==> config.mk <==
export PLATFORM = asap7
export DESIGN_NAME = simd_alu_cmd_issuer
export DESIGN_NICKNAME = d
export VERILOG_FILES = /design/src/rtl/simd_alu_cmd_issuer.sv
export SDC_FILE = /design/constraint.sdc
export NUM_CORES = 2
export LEC_CHECK = 0
export BUFFER_PORTS_ARGS = -buffer_cell BUFx3_ASAP7_75t_R
export CAP_MARGIN = 40
export CORE_ASPECT_RATIO = 0.5
export CORE_MARGIN = 2
export CORE_UTILIZATION = 62
export CORNER = WC
export CTS_BUF_LIST = BUFx4_ASAP7_75t_R
export CTS_CLUSTER_SIZE = 8
export DETAILED_ROUTE_END_ITERATION = 7
export PLACE_DENSITY = 0.89
export SLEW_MARGIN = 40
export SYNTH_ARGS = -nofsm -noshare
export SYNTH_HDL_FRONTEND = slang
export SYNTH_SLANG_ARGS = --single-unit
==> constraint.sdc <==
# times in ps, capacitances in fF
create_clock -name clk_i -period 590 [get_ports clk_i]
set_clock_uncertainty 15 [all_clocks]
set_input_delay 0 -clock clk_i [delete_from_list [all_inputs] [get_ports clk_i]]
set_output_delay 0 -clock clk_i [all_outputs]
set_load 0.5 [all_outputs]
==> src/rtl/simd_alu_cmd_issuer.sv <==
// In-order command issuer and result collector for the external SIMD ALU.
// Define SIMD_ALU_CMD_ISSUER_OVF_EN to store and return per-byte overflow flags.
module simd_alu_cmd_issuer #(
  parameter int SIMD_DATA_WIDTH = 256,
  parameter int SIMD_OPC_WIDTH  = 6,
  parameter int TAG_WIDTH       = 4,
  parameter int CMD_DEPTH       = 4,
  parameter int RES_DEPTH       = 4
) (
  input  logic                         clk_i,
  input  logic                         rst_n_i,
  input  logic                         cmd_valid_i,
  output logic                         cmd_ready_o,
  input  logic [SIMD_DATA_WIDTH-1:0]   cmd_a_i,
  input  logic [SIMD_DATA_WIDTH-1:0]   cmd_b_i,
  input  logic [SIMD_OPC_WIDTH-1:0]    cmd_opcode_i,
  input  logic [TAG_WIDTH-1:0]         cmd_tag_i,
  output logic [SIMD_DATA_WIDTH-1:0]   alu_a_o,
  output logic [SIMD_DATA_WIDTH-1:0]   alu_b_o,
  output logic [SIMD_OPC_WIDTH-1:0]    alu_opcode_o,
  input  logic [SIMD_DATA_WIDTH-1:0]   alu_out_i,
  input  logic [SIMD_DATA_WIDTH/8-1:0] alu_ovf_i,
  output logic                         res_valid_o,
  input  logic                         res_ready_i,
  output logic [SIMD_DATA_WIDTH-1:0]   res_data_o,
  output logic [SIMD_DATA_WIDTH/8-1:0] res_ovf_o,
  output logic [TAG_WIDTH-1:0]         res_tag_o,
  output logic                         busy_o
);
  localparam int DW  = SIMD_DATA_WIDTH;
  localparam int OW  = SIMD_DATA_WIDTH / 8;
  localparam int CAW = $clog2(CMD_DEPTH);
  localparam int RAW = $clog2(RES_DEPTH);
  localparam int CCW = CAW + 1;
  localparam int RCW = RAW + 1;
  localparam int SW  = RAW + 2;

  typedef struct packed {
    logic [DW-1:0]             a;
    logic [DW-1:0]             b;
    logic [SIMD_OPC_WIDTH-1:0] op;
    logic [TAG_WIDTH-1:0]      tag;
  } cmd_t;

  typedef struct packed {
    logic                 v;
    logic [TAG_WIDTH-1:0] tag;
  } stg_t;

  cmd_t                 cmd_mem [CMD_DEPTH];
  logic [DW-1:0]        rdat_mem [RES_DEPTH];
  logic [TAG_WIDTH-1:0] rtag_mem [RES_DEPTH];

  logic [CAW-1:0] cwr_q, cwr_d, crd_q, crd_d;
  logic [CCW-1:0] ccnt_q, ccnt_d;
  logic [RAW-1:0] rwr_q, rwr_d, rrd_q, rrd_d;
  logic [RCW-1:0] rcnt_q, rcnt_d;
  stg_t           s0_q, s0_d, s1_q;
  logic [DW-1:0]  a_q, a_d, b_q, b_d;
  logic [SIMD_OPC_WIDTH-1:0] op_q, op_d;

  logic          push, issue, cap, pop;
  logic [1:0]    infl;
  logic [SW-1:0] credit;
  cmd_t          head;

  assign head   = cmd_mem[crd_q];
  assign infl   = {1'b0, s0_q.v} + {1'b0, s1_q.v};
  assign credit = SW'(infl) + SW'(rcnt_q);

  assign cmd_ready_o = rst_n_i && (ccnt_q != CCW'(CMD_DEPTH));
  assign push        = cmd_valid_i && cmd_ready_o;
  // Credit counts both in-flight slots so a capture never hits a full FIFO
  assign issue       = (ccnt_q != '0) && (credit < SW'(RES_DEPTH));
  assign cap         = s1_q.v;
  assign res_valid_o = (rcnt_q != '0);
  assign pop         = res_valid_o && res_ready_i;

  always_comb begin
    cwr_d  = cwr_q + CAW'(push);
    crd_d  = crd_q + CAW'(issue);
    ccnt_d = ccnt_q + CCW'(push) - CCW'(issue);
    rwr_d  = rwr_q + RAW'(cap);
    rrd_d  = rrd_q + RAW'(pop);
    rcnt_d = rcnt_q + RCW'(cap) - RCW'(pop);
    s0_d   = '{v: issue, tag: head.tag};
    a_d    = issue ? head.a  : a_q;
    b_d    = issue ? head.b  : b_q;
    op_d   = issue ? head.op : op_q;
  end

  always_ff @(posedge clk_i or negedge rst_n_i) begin
    if (!rst_n_i) begin
      cwr_q  <= '0;
      crd_q  <= '0;
      ccnt_q <= '0;
      rwr_q  <= '0;
      rrd_q  <= '0;
      rcnt_q <= '0;
      s0_q   <= '0;
      s1_q   <= '0;
      a_q    <= '0;
      b_q    <= '0;
      op_q   <= '0;
    end else begin
      cwr_q  <= cwr_d;
      crd_q  <= crd_d;
      ccnt_q <= ccnt_d;
      rwr_q  <= rwr_d;
      rrd_q  <= rrd_d;
      rcnt_q <= rcnt_d;
      s0_q   <= s0_d;
      s1_q   <= s0_q;
      a_q    <= a_d;
      b_q    <= b_d;
      op_q   <= op_d;
    end
  end

  always_ff @(posedge clk_i) begin
    if (push) begin
      cmd_mem[cwr_q] <= '{a: cmd_a_i, b: cmd_b_i,
                          op: cmd_opcode_i, tag: cmd_tag_i};
    end
    if (cap) begin
      rdat_mem[rwr_q] <= alu_out_i;
      rtag_mem[rwr_q] <= s1_q.tag;
    end
  end

`ifdef SIMD_ALU_CMD_ISSUER_OVF_EN
  logic [OW-1:0] rovf_mem [RES_DEPTH];

  always_ff @(posedge clk_i) begin
    if (cap) begin
      rovf_mem[rwr_q] <= alu_ovf_i;
    end
  end

  assign res_ovf_o = res_valid_o ? rovf_mem[rrd_q] : '0;
`else
  logic unused_ovf;

  assign unused_ovf = ^alu_ovf_i;
  assign res_ovf_o  = '0;
`endif

  assign res_data_o   = res_valid_o ? rdat_mem[rrd_q] : '0;
  assign res_tag_o    = res_valid_o ? rtag_mem[rrd_q] : '0;
  assign alu_a_o      = a_q;
  assign alu_b_o      = b_q;
  assign alu_opcode_o = op_q;
  assign busy_o       = (ccnt_q != '0) || (infl != 2'd0) || (rcnt_q != '0);
endmodule
Yosys cells after proc, flatten, opt, wreduce, memory -nomap -nowiden
Memory sizes are Yosys's and may differ from the RTL's.
Index checks and enable logic that the tools add are counted.
- bits in registers: 542
- bits in writable memories: 3128
- output and inout bits: 813
- word-level logic and storage cells: 43
- memories kept: 3
- memories (name ; depth ; width ; read ports ; clocked after memory_dff ; write ports ; line ; text):
    cmd_mem ; 4 ; 522 ; 1 ; 0 ; 1 ; 50 ; cmd_t cmd_mem [CMD_DEPTH];
    rdat_mem ; 4 ; 256 ; 1 ; 0 ; 1 ; 51 ; logic [DW-1:0] rdat_mem [RES_DEPTH];
    rtag_mem ; 4 ; 4 ; 1 ; 0 ; 1 ; 52 ; logic [TAG_WIDTH-1:0] rtag_mem [RES_DEPTH];
- add/subtract/negate cells: 10
- $lt $le $gt $ge: 1
- equal/unequal tests: 1
- mux-type cells: 6
- reduce and logical (&&, ||, !) cells: 9
- operators by type and width (cell ; count):
    $mux 256 ; 1
    $add 2x1->2 ; 4
    $add 3x1->3 ; 2
    $reduce_bool 3->1 ; 2
    $sub 3x1->3 ; 2
    $add 2x3->4 ; 1
    $logic_and 1x1->1 ; 4
    $lt 4x3->1 const B ; 1
    $mux 1 ; 4
    $mux 4 ; 1
    $ne 3x3->1 const B ; 1
    $add 1x1->2 ; 1
    $logic_or 1x1->1 ; 2
    $reduce_bool 2->1 ; 1

Logic depth before layout (Yosys ltp)
- depth in word-level cells: 5
- mapped depth: 8
- depth with buffers taken out: 6

Least setup slack after synthesis
No wires, ideal clock.
- kind: reg-to-reg
- start: register ccnt_q[1]
- end: register ccnt_q[1]
- arrival: 433.5 ps
- path slack: 104.9 ps
- cell stages (with the launch flop): 9
- cells stage by stage: DFFASRHQNx1 > AND3x1 > OR4x1 > BUFx3 > BUFx2 > NAND2x1 > AOI21x1 > FAx1 > INVx1
- longest elaborated chain between the ends: 5
- RTL lines (item ; line ; text):
    start, declared ; 55 ; logic [CCW-1:0] ccnt_q, ccnt_d;
    start signal, assigned ; 108 ; ccnt_q <= ccnt_d;
    $ne 3x3->1 ; 71 ; assign cmd_ready_o = rst_n_i && (ccnt_q != CCW'(CMD_DEPTH));
    $logic_and 1x1->1 ; 71 ;
    $logic_and 1x1->1 ; 72 ; assign push = cmd_valid_i && cmd_ready_o;
    $add 3x1->3 ; 82 ; ccnt_d = ccnt_q + CCW'(push) - CCW'(issue);
    $sub 3x1->3 (*) ; 82 ;
    via ccnt_d[1] ; 55 ;
The timed path passes the listed nets; every way through them passes the cells marked *.
A chain may end at the register's enable or synchronous reset.

Worst setup path in the final report
- start: register rcnt_q[2]
- end: output res_data_o[153]
- longest elaborated chain between the ends: 2
- RTL lines (item ; line ; text):
    start, declared ; 57 ; logic [RCW-1:0] rcnt_q, rcnt_d;
    start signal, assigned ; 111 ; rcnt_q <= rcnt_d;
    $reduce_bool 3->1 ; 76 ; assign res_valid_o = (rcnt_q != '0);
    $mux 256 ; 148 ; assign res_data_o = res_valid_o ? rdat_mem[rrd_q] : '0;
    end, declared ; 25 ; output logic [SIMD_DATA_WIDTH-1:0] res_data_o,
Every way passes these cells.

==> results.md <==
- The run finished, with violations left.
- The checks that failed: negative setup slack.
- The maximum fanout along the worst path is 18.
- The number of global-route vias before repair came to 202000.
- The count of synthesis-stage warnings from yosys is 1.
- Clock tree synthesis selected as its root buffer the cell BUFx4_ASAP7_75t_R.
- The maximum vdd ir drop is 6680 µV.
- Walking the worst path, the cells encountered are AND3x4 -> INVx13 -> BUFx10 -> OA21x2 -> BUFx3.
- The completed layout was analyzed and its total power is 37700 µW.
- The register clock-pin slew on the reported worst setup and hold paths is 39 ps.
- The largest net degree at the start of global routing is 92.
- The detailed router finished its first iteration with 11700 violations.
- TritonCTS created 581 clock buffers.
- The largest single stage delay on the critical path is 114 ps.
- The net count of the finished layout is 30100.
- The placeable core region is 3850 µm².
- The final critical-path setup slack is -131 ps.
- For the pin with the worst max-slew slack, the measured transition is 217 ps.
- During placement, the flow inserted port buffers numbering 1562.
- The worst endpoint required time is 575 ps.
- At the end of routability-driven placement, the weighted congestion stood at 0.607.
- The number of antenna diodes is 0.
- The post-layout instance area is 3270 µm².
- For this run, the detailed router's first-pass iteration total came to 6.
- The first global-routing pass estimated 122000 µm of wire.
- The layout has 7112 filler cells.
- The category of the worst setup path launch point is a register.
- The synthesized area divided by synthesized cell count is 0.125 µm².
- The path type of the worst setup path is reg2out.
- The starting utilization of the core area is 62.4%.
- Setup repair after global routing could not meet its margin everywhere.
- In this run the static leakage power is 39.3 µW.
- Net switching is 39.3% of the power.
- The overall routed net length is 121000 µm.
- For this run, the top clock speed supported by timing is 1.39 GHz.
- The cell with the biggest individual delay on the critical path is DFFASRHQNx1_ASAP7_75t_R.
- The final standard cell count with taps included and fillers excluded is 30300.
- The path type of the worst min-delay path is in2reg.
- The kind of end point of the critical path is an output pin.
- Detailed placement ended at an HPWL of 42200 µm.
- The combinational cell fraction of total power is 52.9%.
- The most common cell after layout, fill and taps aside is BUFx2_ASAP7_75t_R.
- The global route total overflow is 0.
- The number of placed instances, taps included, is 20900.
- The clock insertion delay at the later pin of the skew report is 281 ps.
- At the worst endpoint, the arrival time is 706 ps.
- The worst-case clock buffer depth is 4.
- The final setup violation count is 727.
- Sequential elements use 46.5% of the synthesized area.
- The netlist uses 30 different library cells.
- The top cell types in the final layout, fill and taps aside, are BUFx2_ASAP7_75t_R, INVx1_ASAP7_75t_R, DFFHQNx1_ASAP7_75t_R.
- The number of ports placed on the die boundary is 1627.
- The clock drives 3670 sinks.
- The max-cap check violation count is 0.
- The flip-flop and latch count after synthesis is 3670.
- The cell row count is 162.
- The internal power of the cells totals 22800 µW.
- The total global routing track utilization is 22.1%.
- The detail route stage leaves a number of antenna-violating nets equal to 0.
- The fraction of layout instances using a drive strength above 1 is 52.1%.
- Registers are responsible for 34.2% of the overall power.
- TritonCTS built the clock tree.
- The number of hold violations in the final report is 0.
- After detailed routing, the number of remaining DRC violations is 0.
- The routed layout has 277000 vias.
- The headroom to the max-slew limit is 32.2%.
- The detailed-route wire length per cell is 4.00 µm.
- The routed design could run at a clock period as short as 721 ps.
- Measured along the x axis, the die boundary spans 92.0 µm.
- The post-route fraction of the period consumed by the critical path is 122%.
- The area overhead of the layout relative to synthesis is 36.3%.
- Synthesis produced a netlist whose cell count is 19200.
- The area enclosed by the die boundary is 4420 µm².
- The areal power density over the cells is 11500 nW/µm².
- The worst hold slack is 10.5 ps.
- The final max-slew violation count came to 0.
- The power spent charging and discharging nets is 14800 µW.
- The average vias per placed instance is 9.14.
- The height of the die is 48.0 µm.
- The cell area that synthesis handed to floorplanning was 2400 µm².
- CTS built an H-tree with a depth of 6.
- Once placement finished, the instance area stood at 2510 µm².
- The proportion of power drawn by the clock network is 12.9%.
-- per-stage QoR --
step	worst slack (ps)	setup TNS, ps	utilization [%]
after global placement	29.9	0	65.1
after floorplan	105	0	-
after global routing	-151	-34495	85.1
after detailed placement	27.1	0	65.3
final	-131	-31734	85.1
after CTS	-125	-28067	76.7
-- registers in the layout, summed over array words and instances (netlist names) --
signal,cells
rdat_mem,1024
cmd_mem,2088
s1_q,4
rcnt_q,3
alu_b_o,256
alu_a_o,256
alu_opcode_o,6
rwr_q,2
cwr_q,2
s0_q,5
ccnt_q,3
cap,1
rrd_q,2
crd_q,2
rtag_mem,16
-- final cells by class --
type	instances	area [µm²]	share of cell area, %
timing repair buffer	10600	861	26.3
tap	570	16.6	0.508
multi-input combinational	10700	1010	31.0
clock buffer	952	97.2	2.97
tie	574	25.1	0.767
clock inverter	77	5.06	0.155
timing repair inverter	2	0.204	0.00623
sequential	3670	1120	34.1
inverter	3145	138	4.21
-- final timing paths --
path | from | slack, ps | end | cells past startpoint
worst max register to register | rcnt_q[0] | -33 | alu_a_o[113] | 8
worst min-delay path | cmd_a_i[18] | 10 | cmd_mem[1][284] | 12
worst min register to register | rtag_mem[1][0] | 67 | rtag_mem[1][0] | 1
max in group asynchronous | rst_n_i | 29 | alu_b_o[150] | 16
min in group asynchronous | rst_n_i | 48 | alu_a_o[184] | 10
worst max-delay path | rcnt_q[2] | -131 | res_data_o[153] | 5
-- what timing repair did --
| item | in CTS | in global routing |
|---|---|---|
| hold buffers | 4392 | 3764 |
| pin swaps | 112 | 248 |
| endpoints found under the hold margin | 3509 | 1824 |
| endpoints found under the setup margin | 262 | 400 |
| cloned | 36 | 91 |
| resized for setup | 232 | 362 |
| setup buffers | 29 | 50 |
-- logic make-up (layout without fill, tap and decap cells) --
group | after synthesis | count (layout) | share of synthesized area, %
AO/OA/AOI/OAI | 5481 | 5481 | 22.9
buffers and inverters | 4763 | 14700 | 11.3
flip-flops | 3670 | 3670 | 46.5
XOR/XNOR | 16 | 16 | 0.107
adder cells (fa/ha/maj) | 2 | 2 | 0.0170
other | 2 | 574 | 0.00364
AND/OR/NAND/NOR | 5237 | 5237 | 19.1
-- cells in the mapped netlist (all sizes together) --
cell type | count | area (µm²)
OR4 | 1 | 0.102
OA21 | 789 | 80.5
AOI211 | 1 | 0.175
AND4 | 1 | 0.102
AO21 | 3120 | 287
DFFASRHQN | 542 | 205
AND3 | 2096 | 183
OR2 | 1 | 0.0875
AOI21 | 9 | 1.05
FA | 2 | 0.408
TIELO | 1 | 0.0437
BUF | 1618 | 134
OR3 | 522 | 45.7
NAND2 | 1575 | 138
DFFHQN | 3128 | 912
AND2 | 523 | 45.8
NOR3 | 1 | 0.160
XOR2 | 1 | 0.160
XNOR2 | 15 | 2.41
INV | 3145 | 138
OA211 | 1562 | 182
NOR2 | 517 | 45.2
TIEHI | 1 | 0.0437
-- worst max-delay path, delay by kind of cell (launching register included) --
family                 cells  cell delay [ps]
AOI/OAI and AO/OA          1               46
buffers and inverters      3              132
DFF                        1              114
and+or+nand+nor            1               71
-- power by group through the flow --
stage               Combinational, µW  Clock (µW)  Sequential (µW)
global placement                14900           0            12500
floorplan                       12200           0            12400
finish                          19900        4880            12900
detailed placement              15200           0            12500
CTS                             16100        4320            12300
global route                    19700        4840            12900
-- routing by layer --
| metal | routed length, µm | GRT usage, % |
|---|---|---|
| M2 | 21700 | 39.0 |
| M3 | 55100 | 46.2 |
| M4 | 21700 | 6.20 |
| M5 | 21700 | 17.3 |
| M6 | 458 | 0.0521 |
| M7 | 505 | 0.286 |
(Power assumes the default switching activity.)
